## src/rtl/card_pkg.sv

```systemverilog
// Card types and helpers shared by the shoe, hand and display logic.
package card_pkg;

   localparam int DECK_CARDS     = 52;
   localparam int RANKS_PER_SUIT = 13;

   typedef logic [1:0] suit_t;
   typedef logic [3:0] rank_t;

   typedef struct packed {
      suit_t suit;
      rank_t rank;
   } card_t;

   typedef enum logic [1:0] {
      S_IDLE,
      S_SEARCH,
      S_DEAL,
      S_EMPTY
   } shoe_state_t;

   // Slot 0..51 -> {suit, rank 1..13}; each suit is a 13-slot band, so a compare chain replaces the divide.
   function automatic card_t idx_to_card(input logic [5:0] idx);
      card_t card;
      if (idx < 6'(RANKS_PER_SUIT)) begin
         card.suit = 2'd0;
         card.rank = rank_t'(idx + 6'd1);
      end else if (idx < 6'(2 * RANKS_PER_SUIT)) begin
         card.suit = 2'd1;
         card.rank = rank_t'(idx - 6'(RANKS_PER_SUIT - 1));
      end else if (idx < 6'(3 * RANKS_PER_SUIT)) begin
         card.suit = 2'd2;
         card.rank = rank_t'(idx - 6'(2 * RANKS_PER_SUIT - 1));
      end else begin
         card.suit = 2'd3;
         card.rank = rank_t'(idx - 6'(3 * RANKS_PER_SUIT - 1));
      end
      return card;
   endfunction

endpackage

```

## src/rtl/lfsr16.sv

```systemverilog
// Free-running 16-bit Fibonacci LFSR (taps 16,14,13,11); loads SEED on reset.
module lfsr16 #(
   parameter logic [15:0] SEED = 16'hACE1
) (
   input  logic        i_clk,
   input  logic        i_reset,
   output logic [15:0] o_value
);

   always_ff @(posedge i_clk) begin
      if (i_reset) begin
         o_value <= SEED;
      end else begin
         o_value <= {o_value[14:0], o_value[15] ^ o_value[13] ^ o_value[12] ^ o_value[10]};
      end
   end

endmodule

```

## src/rtl/card_shoe.sv

```systemverilog
// 52-card shoe dealing without replacement from a dealt-card mask, using an LFSR start slot.
// Build option CARD_SHOE_AUTO_RESHUFFLE_EN: a draw while empty reshuffles implicitly, then deals.
module card_shoe
   import card_pkg::*;
#(
   parameter logic [15:0] LFSR_SEED = 16'hACE1
) (
   input  logic       i_clk,
   input  logic       i_reset,
   input  logic       i_drawReq,
   input  logic       i_shuffle,
   output logic       o_ready,
   output logic       o_cardValid,
   output logic [5:0] o_card,
   output logic [5:0] o_remaining,
   output logic       o_empty
);

   localparam logic [5:0] DECK     = 6'(DECK_CARDS);
   localparam logic [5:0] LAST_IDX = 6'(DECK_CARDS - 1);

`ifdef CARD_SHOE_AUTO_RESHUFFLE_EN
   localparam bit AUTO_RESHUFFLE = 1'b1;
`else
   localparam bit AUTO_RESHUFFLE = 1'b0;
`endif

   if (LFSR_SEED == 16'd0) begin : g_seed_check
      $error("card_shoe: LFSR_SEED must be nonzero");
   end

   shoe_state_t state;
   logic [DECK_CARDS-1:0] mask;
   logic [5:0]  idx;
   card_t       card;
   logic [15:0] lfsr_value;
   logic [9:0]  unused_lfsr_bits;
   logic [5:0]  start_idx;
   logic        ready_idle;
   logic        take;

   lfsr16 #(.SEED(LFSR_SEED)) u_lfsr (
      .i_clk   (i_clk),
      .i_reset (i_reset),
      .o_value (lfsr_value)
   );

   assign unused_lfsr_bits = lfsr_value[15:6];
   assign start_idx  = (lfsr_value[5:0] >= DECK) ? lfsr_value[5:0] - DECK : lfsr_value[5:0];
   assign ready_idle = (o_remaining != 6'd0) || AUTO_RESHUFFLE;
   assign o_card     = card;

`ifdef CARD_SHOE_AUTO_RESHUFFLE_EN
   // Set for the one cycle between an implicit reshuffle and its search.
   logic reload;
   assign take = (i_drawReq && o_ready) || reload;
`else
   assign take = i_drawReq && o_ready;
`endif

   always_ff @(posedge i_clk) begin
      if (i_reset) begin
         state       <= S_IDLE;
         // NOTE: the mask is a flop vector rather than a RAM, so it can be cleared in a single cycle.
         mask        <= '0;
         idx         <= '0;
         card        <= '0;
         o_cardValid <= 1'b0;
         o_remaining <= DECK;
         o_empty     <= 1'b0;
         o_ready     <= 1'b1;
`ifdef CARD_SHOE_AUTO_RESHUFFLE_EN
         reload      <= 1'b0;
`endif
      end else if (i_shuffle) begin
         // Aborts any search in flight without a pulse; the last card stays on o_card.
         state       <= S_IDLE;
         mask        <= '0;
         o_cardValid <= 1'b0;
         o_remaining <= DECK;
         o_empty     <= 1'b0;
         o_ready     <= 1'b0;
`ifdef CARD_SHOE_AUTO_RESHUFFLE_EN
         reload      <= 1'b0;
`endif
      end else begin
         // NOTE: defaulting valid low every cycle keeps it a single-cycle pulse whatever the state.
         o_cardValid <= 1'b0;
         unique case (state)
            S_IDLE, S_EMPTY: begin
               if (take && o_remaining != 6'd0) begin
                  idx     <= start_idx;
                  o_ready <= 1'b0;
                  state   <= S_SEARCH;
`ifdef CARD_SHOE_AUTO_RESHUFFLE_EN
                  reload  <= 1'b0;
`endif
               end
`ifdef CARD_SHOE_AUTO_RESHUFFLE_EN
               else if (take) begin
                  mask        <= '0;
                  o_remaining <= DECK;
                  o_empty     <= 1'b0;
                  o_ready     <= 1'b0;
                  reload      <= 1'b1;
                  state       <= S_IDLE;
               end
`endif
               else begin
                  o_ready <= ready_idle;
                  if (o_remaining == 6'd0) begin
                     state <= S_EMPTY;
                  end
               end
            end

            S_SEARCH: begin
               if (!mask[idx]) begin
                  mask[idx]   <= 1'b1;
                  o_remaining <= o_remaining - 6'd1;
                  o_empty     <= (o_remaining == 6'd1);
                  card        <= idx_to_card(idx);
                  o_cardValid <= 1'b1;
                  state       <= S_DEAL;
               end else begin
                  idx <= (idx == LAST_IDX) ? 6'd0 : idx + 6'd1;
               end
            end

            S_DEAL: begin
               o_ready <= ready_idle;
               state   <= S_IDLE;
            end
         endcase
      end
   end

endmodule
```

## config.mk

```make
export PLATFORM = asap7
export DESIGN_NAME = card_shoe
export DESIGN_NICKNAME = d
export VERILOG_FILES = /design/src/rtl/card_pkg.sv /design/src/rtl/lfsr16.sv /design/src/rtl/card_shoe.sv
export SDC_FILE = /design/constraint.sdc
export NUM_CORES = 1
export LEC_CHECK = 0
export BUFFER_PORTS_ARGS = -buffer_cell BUFx3_ASAP7_75t_R
export CORE_MARGIN = 1.5
export CORE_UTILIZATION = 45
export CORNER = WC
export CTS_CLUSTER_SIZE = 10
export DETAILED_ROUTE_END_ITERATION = 12
export GPL_ROUTABILITY_DRIVEN = 0
export PLACE_DENSITY = 0.67
export RECOVER_POWER = 25
export SYNTH_ARGS = -nofsm -noshare
export SYNTH_HDL_FRONTEND = slang
export SYNTH_SLANG_ARGS = --single-unit
```

## constraint.sdc

```tcl
# times in ps, capacitances in fF
create_clock -name i_clk -period 540 [get_ports i_clk]
set_input_delay 27 -clock i_clk [delete_from_list [all_inputs] [get_ports i_clk]]
set_output_delay 27 -clock i_clk [all_outputs]
set_load 0.5 [all_outputs]
```

==> impl_metrics.toml, run 1 <==
[cells_and_area]
fin_area_um2 = 76.2
drive_gt1_frac = 0.298
syn_to_final_growth_pct = 9.47
fill_cells = 797
fin_nets = 582
n_antenna_cell = 0

[route]
drt-vias-per-instance = 7.48
routedWlPerCell_um = 2.03
drtAntennaViolNets = 0
dr_wl_m4_um = 113
first_pass_iters = 4
m2Wirelength_um = 549
num_vias = 5034
m3RoutedLength_um = 672
drtIter0Drc = 100
drcViolationCount = 0
drt_wl_total_um = 1370

[synth]
synth_top_cells_by_count = "91 x DFFHQNx1, 57 x OR3x1, 55 x INVx1, 55 x NAND2x1, 50 x BUFx2"
synth_top_area_cell = "DFFHQNx1"
yosysMostFrequentCell = "DFFHQNx1"
synth_area_leaders = "DFFHQNx1 38%, OR3x1 7.2%, NAND2x1 6.9%, AOI21x1 6.7%, BUFx2 5.2%"
ys_seq_elements = 91
netlist_area_um2 = 69.6
synthArstFlopShare = 0
synth_top_flop_cell = "DFFHQNx1"
ys_types = 35
synth_warnings = 1
synth_top_area_share = 0.381
synth-seq-area-share = 0.381
syn_avg_cell_area_um2 = 0.124
syn_inst = 563
mappedNetlistNets = 567

[clock_network]
numCtsBuffers = 9
clock_latency_ps = 98
cts_sinks = 91
cts-root-buf = "BUFx4"
path_clk_slew_ps = 41
clockBufferDepth = 2
cts_tree = "built"
cts_max_level = 3

[hold_path]
min_to = "o_card[4]$_SDFFE_PP0P_"
hold_depth = 4
hold_start = "i_shuffle"
min_path_type = "primary input to register"

[power]
p_comb_frac = 0.151
p_clk_frac = 0.356
pwr-share-seq = 0.492
sw_frac_of_total = 0.254
powerDensity_mw_per_mm2 = 4350
p_sw_w = 0.0000840
leakagePower_nw = 997
p_int_w = 0.000246
ir_drop_mv = 1.50

[global_route]
grt_pass1_vias = 4529
grt_usage = 0.0714
grt_max_degree = 27
globalRouteOverflowTotal = 0
grt_pass1_wl_um = 2240

[floorplan]
die_h_um = 15.4
rows = 45
core-area_um2 = 151
die_area_um2 = 238
io_pins = 19
start_util = 0.461
dieWidth_um = 15.4

[timing]
setup_viol = 74
finalCritPeriodShare = 1.09
fin_worst_skew_ps = 6.87
fin_crit_ps = 588
relSlewSlack = 0.209
slew_violations = 0
timing.fmax_mhz = 1700
fin_tns_setup_ps = -2801
rsz0062_at_grt = "yes"
fin_ws_ps = -48.3
worst_pin_slew_ps = 253
hold_violations = 0

[place]
post-place-ws_ps = -49.2
port_buffers = 18
hpwl_um = 988
place_area_um2 = 72.6

[worst_setup_path]
critical_path_arrival_ps = 664
startpoint_type = "register"
crit_type = "register to register"
regToRegSetupSlack_ps = -48
crit_fanout = 23
r2r-end = "idx[4]$_SDFFE_PP0P_"
crit_required_ps = 616
worst-r2r-cell-count = 9
rr_startpoint = "idx[1]$_SDFFE_PP0P_"
critPathCaptureType = "register"

[status]
outcome = "complete, but fails checks"
failed_checks = "negative setup slack"

[job]
max-cap-violations = 0
==> power by group through the flow <==
stage	clock network, W	logic (W)	registers (W)
2_1_floorplan	0	0.0000411	0.000169
3_3_place_gp	0	0.0000477	0.000170
3_5_place_dp	0	0.0000479	0.000170
4_1_cts	0.000119	0.0000496	0.000163
5_1_grt	0.000124	0.0000525	0.000163
6_report	0.000118	0.0000501	0.000163
==> state kept, by name, summed over array words and instances, names as in the netlist <==
register        flops
mask               52
state               2
idx                 6
o_remaining         6
o_ready             1
u_lfsr.o_value     16
o_card              6
o_cardValid         1
o_empty             1
==> worst max-delay path, cell delays in order, from the launching register on <==
cell and delay, ps:
DFFHQNx3 131, BUFx12f 47, AO21x1 35, AO32x1 44, OR5x1 68, AND5x1 44
OR3x2 68, BUFx6f 44, OA211x2 60, OAI22x1 22
==> area by class of cell <==
cell class | instances | area (µm²) | area share
Timing Repair Buffer | 69 | 6.23 | 0.0817
Multi-Input combinational cell | 350 | 35.6 | 0.468
Tap cell | 90 | 2.62 | 0.0345
Inverter | 57 | 2.54 | 0.0333
Sequential cell | 91 | 26.6 | 0.349
Clock buffer | 14 | 2.17 | 0.0285
Clock inverter | 2 | 0.394 | 0.00517
==> layer usage <==
metal,GRT usage,share of wire,up-vias
M7,0,0,-
M6,0,0,0
M5,0.0240,0.025,2
M4,0.0161,0.083,32
M3,0.141,0.49,287
M2,0.165,0.40,2764
M1,-,-,1949
==> metrics by stage <==
stage / util / hold WS, ps / std cells / power [W]
floorplan: - / 58.0 / 563 / 0.000210
global placement: 0.481 / 59.1 / 650 / 0.000217
detailed placement: 0.481 / 58.3 / 650 / 0.000218
CTS: 0.503 / 8.16 / 672 / 0.000331
global route: 0.505 / 7.06 / 673 / 0.000340
finish: 0.505 / 9.54 / 673 / 0.000331
==> cells by family after synthesis <==
group | share of synthesized area
and+or+nand+nor | 0.254
AOI/OAI and AO/OA | 0.239
buffers and inverters | 0.110
DFF | 0.381
xor gates and xnor gates | 0.0138
adders and majority gates | 0.00189
==> how the worst max path moves through the flow <==
stage	start	end	slack (ps)	cells past startpoint
after floorplan	idx[1]$_SDFFE_PP0P_	mask[24]$_SDFFE_PP0P_	-22	11
after global placement	idx[1]$_SDFFE_PP0P_	o_card[1]$_SDFFE_PP0P_	-45	9
after detailed placement	idx[1]$_SDFFE_PP0P_	idx[0]$_SDFFE_PP0P_	-49	10
after CTS	idx[1]$_SDFFE_PP0P_	o_empty$_SDFFE_PP0P_	-41	9
after global routing	idx[1]$_SDFFE_PP0P_	idx[4]$_SDFFE_PP0P_	-60	9
final	idx[1]$_SDFFE_PP0P_	idx[4]$_SDFFE_PP0P_	-48	9
==> cells in the final DEF (no fill, tap or decap), types with 17 or more instances in the layout <==
cell	Yosys	routed
NAND2x1	55	55
BUFx2	50	37
OA211x2	27	27
AND2x2	19	17
INVx1	55	55
AOI21x1	40	40
NOR2x1	24	22
AO21x1	26	26
OR3x1	57	56
BUFx3	12	21
DFFHQNx1	91	90
AO32x1	23	23
==> repair_timing <==
action / 4_1_cts / 5_1_grt
endpoints found under the setup margin: 74 / 74
cloned: 0 / 0
hold endpoints to repair: 15 / 0
resized for setup: 11 / 1
pin swaps: 2 / 2
hold buffers: 6 / 0
setup buffers: 0 / 1
No activity file was read; power rests on OpenSTA's default activity.
==> run 2, diff against run 1 <==
--- a/config.mk
+++ b/config.mk
@@ -7,12 +7,12 @@
 export LEC_CHECK = 0
 export BUFFER_PORTS_ARGS = -buffer_cell BUFx3_ASAP7_75t_R
 export CORE_MARGIN = 1.5
-export CORE_UTILIZATION = 45
+export CORE_UTILIZATION = 56
 export CORNER = WC
 export CTS_CLUSTER_SIZE = 10
 export DETAILED_ROUTE_END_ITERATION = 12
 export GPL_ROUTABILITY_DRIVEN = 0
-export PLACE_DENSITY = 0.67
+export PLACE_DENSITY = 0.79
 export RECOVER_POWER = 25
 export SYNTH_ARGS = -nofsm -noshare
 export SYNTH_HDL_FRONTEND = slang
==> impl_metrics.toml, run 2 (synthesis gave the netlist of run 1 again) <==
[clock_network]
cts-root-buf = "BUFx4"
cts_sinks = 91
cts_tree = "built"
cts_max_level = 3
clock_latency_ps = 99
path_clk_slew_ps = 45
numCtsBuffers = 9
clockBufferDepth = 2

[status]
failed_checks = "negative setup slack"
outcome = "complete, but fails checks"

[route]
dr_wl_m4_um = 146
num_vias = 4951
m2Wirelength_um = 477
drtIter0Drc = 132
routedWlPerCell_um = 1.99
top_layer = "M5"
drcViolationCount = 0
drt_wl_total_um = 1330
m3RoutedLength_um = 673
drtAntennaViolNets = 0
drt-vias-per-instance = 7.42
first_pass_iters = 4

[worst_setup_path]
cp_cell_sequence = "BUFx6f > OA211x2 > OR3x1 > AO21x1 > AND5x1 > OR3x2 > BUFx6f > OR3x1 > AOI21x1"
critical_path_arrival_ps = 670
worst-r2r-cell-count = 9
crit_required_ps = 612
crit_path_top_delay_cell = "DFFHQNx3"
crit_fanout = 23
critPathMaxStageDelay_ps = 138
critPathCaptureType = "register"
startpoint_type = "register"
crit_type = "register to register"

[global_route]
grt_pass1_vias = 4552
grt_max_degree = 34
grt_pass1_wl_um = 2180
grt_usage = 0.0842
globalRouteOverflowTotal = 0

[timing]
setup_viol = 74
hold_violations = 0
fin_ws_ps = -57.6
relSlewSlack = 0.173
timing.fmax_mhz = 1670
slew_violations = 0
fin_worst_skew_ps = 7.02
fin_crit_ps = 598
worst_pin_slew_ps = 265
fin_tns_setup_ps = -3402
finalCritPeriodShare = 1.11
rsz0062_at_grt = "yes"

[floorplan]
dieWidth_um = 14.1
die_h_um = 14.1
start_util = 0.579
rows = 40
core-area_um2 = 120
io_pins = 19
die_area_um2 = 200

[cells_and_area]
layout_commonest_cell = "DFFHQNx1"
mostFrequentLayoutCells = "90 x DFFHQNx1, 56 x OR3x1, 55 x NAND2x1"
largest_registers = "mask: 52 flops, u_lfsr.o_value: 16 flops"
largest_reg_flops = 52
drive_gt1_frac = 0.303
n_antenna_cell = 0
stdcell_count = 667
fin_nets = 586
top_register = "mask"
syn_to_final_growth_pct = 9.16

[power]
powerDensity_mw_per_mm2 = 4240
ir_drop_mv = 2.37
leakagePower_nw = 1000

[place]
hpwl_um = 949
dp.cells = 642
port_buffers = 18
post-place-ws_ps = -64.2

[job]
max-cap-violations = 0

[hold_path]
min_path_type = "primary input to register"
hold_depth = 4
## run 2: report_power, final
group / switching, W / internal [W] / total (W)
Sequential: 0.00000297 / 0.000160 / 0.000163
Combinational: 0.0000270 / 0.0000229 / 0.0000506
Clock: 0.0000569 / 0.0000511 / 0.000108
Total: 0.0000869 / 0.000234 / 0.000322
## run 2: final timing paths
| kind | startpoint | endpoint | slack, ps |
|---|---|---|---|
| max reg2reg | idx[1]$_SDFFE_PP0P_ | mask[47]$_SDFFE_PP0P_ | -58 |
| max | idx[1]$_SDFFE_PP0P_ | mask[47]$_SDFFE_PP0P_ | -58 |
| min reg2reg | u_lfsr.o_value[14]$_SDFF_PP0_ | u_lfsr.o_value[15]$_SDFF_PP1_ | 64 |
| min | i_reset | u_lfsr.o_value[12]$_SDFF_PP0_ | 16 |
## run 2: per-layer routing
| layer | vias up | global-route usage |
|---|---|---|
| M1 | 1957 | - |
| M2 | 2651 | 0.188 |
| M3 | 313 | 0.172 |
| M4 | 30 | 0.0296 |
| M5 | 0 | 0.0199 |
| M6 | 0 | 0 |
| M7 | - | 0 |
## run 2: final cells by class
type                       instances  area (µm²)
fill                             574        44.2
multi-input combinational        350        35.5
sequential                        91        26.6
timing repair buffer              73        6.63
inverter                          57        2.55
tap                               80        2.33
clock buffer                      12        1.68
clock inverter                     4       0.656
## run 2: timing repair
item                                    CTS  global route
setup buffers                             2             1
hold buffers                              5             0
endpoints found under the hold margin    17             0
resized for setup                        11             1
endpoints found under the setup margin   74            74
pin swaps                                 2             0
cloned                                    1             0
## run 2: metrics by stage
stage | total power [W] | hold slack (ps) | utilization | area, µm²
finish | 0.000322 | 15.8 | 0.632 | 75.9
CTS | 0.000322 | 12.2 | 0.631 | 75.8
global placement | 0.000217 | 60.1 | 0.603 | 72.5
detailed placement | 0.000218 | 61.3 | 0.603 | 72.5
floorplan | 0.000210 | 58.0 | - | 70.4
global route | 0.000330 | 13.5 | 0.632 | 75.9
## run 2: worst max-delay path, delay by kind of cell, from the launching register on
kind / cells / cell delay (ps)
DFF: 1 / 138
and+or+nand+nor: 4 / 208
buffers and inverters: 2 / 102
AOI/OAI and AO/OA: 3 / 108
==> run 3, diff against run 2 <==
--- a/config.mk
+++ b/config.mk
@@ -7,12 +7,12 @@
 export LEC_CHECK = 0
 export BUFFER_PORTS_ARGS = -buffer_cell BUFx3_ASAP7_75t_R
 export CORE_MARGIN = 1.5
-export CORE_UTILIZATION = 56
+export CORE_UTILIZATION = 60
 export CORNER = WC
 export CTS_CLUSTER_SIZE = 10
 export DETAILED_ROUTE_END_ITERATION = 12
 export GPL_ROUTABILITY_DRIVEN = 0
-export PLACE_DENSITY = 0.79
+export PLACE_DENSITY = 0.81
 export RECOVER_POWER = 25
 export SYNTH_ARGS = -nofsm -noshare
 export SYNTH_HDL_FRONTEND = slang
==> constraint.sdc (replaced) <==
# times in ps, capacitances in fF
create_clock -name i_clk -period 590 [get_ports i_clk]
set_input_delay 29.5 -clock i_clk [delete_from_list [all_inputs] [get_ports i_clk]]
set_output_delay 29.5 -clock i_clk [all_outputs]
set_load 0.5 [all_outputs]
==> impl_metrics.toml, run 3 (synthesis gave the netlist of run 1 again) <==
[power]
leakagePower_nw = 963
powerDensity_mw_per_mm2 = 4010
ir_drop_mv = 1.70

[cells_and_area]
fin_nets = 569
syn_to_final_growth_pct = 6.58
largest_registers = "mask: 52 flops, u_lfsr.o_value: 16 flops"
drive_gt1_frac = 0.281
n_antenna_cell = 0
fill_cells = 556
layout_commonest_cell = "DFFHQNx1"
post-route-util = 0.655
largest_reg_flops = 52
mostFrequentLayoutCells = "90 x DFFHQNx1, 56 x OR3x1, 55 x INVx1, 55 x NAND2x1, 40 x AOI21x1"
top_register = "mask"

[clock_network]
numCtsBuffers = 9
path_clk_slew_ps = 41
cts_tree = "built"
cts_setup_buffers = 0
cts_sinks = 91
clockBufferDepth = 2
cts-root-buf = "BUFx4"
cts_max_level = 3
clock_latency_ps = 98

[global_route]
grt_pass1_vias = 4415
globalRouteOverflowTotal = 0
grt_pass1_wl_um = 2110
grt_max_degree = 32
grt_usage = 0.0831

[timing]
relSlewSlack = 0.200
finalCritPeriodShare = 1.01
fin_worst_skew_ps = 8.97
fin_tns_setup_ps = -35.7
fin_crit_ps = 597
worst_pin_slew_ps = 256
timing.fmax_mhz = 1670
rsz0062_at_grt = "yes"
slew_violations = 0
fin_ws_ps = -7.47
setup_viol = 16
hold_violations = 0

[route]
num_vias = 4920
first_pass_iters = 4
drtAntennaViolNets = 0
drt-vias-per-instance = 7.59
m2Wirelength_um = 467
routedWlPerCell_um = 2.01
drt_wl_total_um = 1310
drtIter0Drc = 103
m3RoutedLength_um = 662
drcViolationCount = 0
dr_wl_m4_um = 152

[worst_setup_path]
crit_fanout = 28
crit_type = "register to register"
startpoint_type = "register"
crit_required_ps = 664
critPathCaptureType = "register"
regToRegSetupSlack_ps = -7
critical_path_arrival_ps = 671

[floorplan]
start_util = 0.615
die_h_um = 13.8
dieWidth_um = 13.8
rows = 39
die_area_um2 = 190
core-area_um2 = 113
io_pins = 19

[status]
failed_checks = "negative setup slack"
outcome = "complete, but fails checks"

[place]
post-place-ws_ps = -0.172
port_buffers = 18
hpwl_um = 937

[job]
max-cap-violations = 0

[hold_path]
min_path_type = "primary input to register"
run 3: worst paths after layout:
| check | start | endpoint | cells past startpoint |
|---|---|---|---|
| worst max-delay path | idx[1]$_SDFFE_PP0P_ | o_remaining[0]$_SDFFE_PP0P_ | 10 |
| worst min-delay path | i_shuffle | o_ready$_SDFFE_PP1P_ | 4 |
| worst max register to register | idx[1]$_SDFFE_PP0P_ | o_remaining[0]$_SDFFE_PP0P_ | 10 |
| worst min register to register | u_lfsr.o_value[14]$_SDFF_PP0_ | u_lfsr.o_value[15]$_SDFF_PP1_ | 1 |
run 3: per-layer routing:
| layer | global-route usage | vias to the layer above | share of wire |
|---|---|---|---|
| M3 | 0.168 | 339 | 0.51 |
| M2 | 0.195 | 2620 | 0.36 |
| M5 | 0.0192 | 0 | 0.018 |
| M1 | - | 1923 | - |
| M4 | 0.0217 | 38 | 0.12 |
| M7 | 0 | - | 0 |
| M6 | 0 | 0 | 0 |
run 3: timing repair:
action	CTS	global route
endpoints found under the setup margin	18	49
hold endpoints to repair	12	0
resized for setup	5	3
gates cloned	0	1
hold buffers	5	0
run 3: area by class of cell:
type / instances / area [µm²] / share of cell area
clock inverters: 4 / 0.292 / 0.00393
well taps: 78 / 2.27 / 0.0307
repair buffers: 56 / 5.03 / 0.0678
flip-flops and latches: 91 / 26.6 / 0.358
multi-input cells: 350 / 35.5 / 0.478
clock buffers: 12 / 2.00 / 0.0269
inverters: 57 / 2.54 / 0.0342
run 3: report_power, final:
part	total (W)	internal, W	switching, W
sequential	0.000150	0.000146	0.00000312
combinational	0.0000432	0.0000188	0.0000238
clock	0.000105	0.0000559	0.0000486
run 3: metrics by stage:
step | cell area (µm²) | power, W | hold WS, ps | std cells
finish | 74.2 | 0.000297 | 4.70 | 648
global placement | 71.1 | 0.000197 | 61.3 | 626
floorplan | 69.6 | 0.000192 | 60.5 | 563
CTS | 73.9 | 0.000298 | 0.993 | 647
detailed placement | 71.1 | 0.000198 | 62.0 | 626
global route | 74.2 | 0.000304 | 1.03 | 648
run 3: critical path: stages, from the launching register on:
cell and delay [ps]:
DFFHQNx2 111, BUFx12f 44, NOR2x1 19, AO21x1 35, AO32x1 45, OR5x1 73, AND5x1 45, OR3x2 67
BUFx6f 49, XNOR2x2 51, AND2x2 28
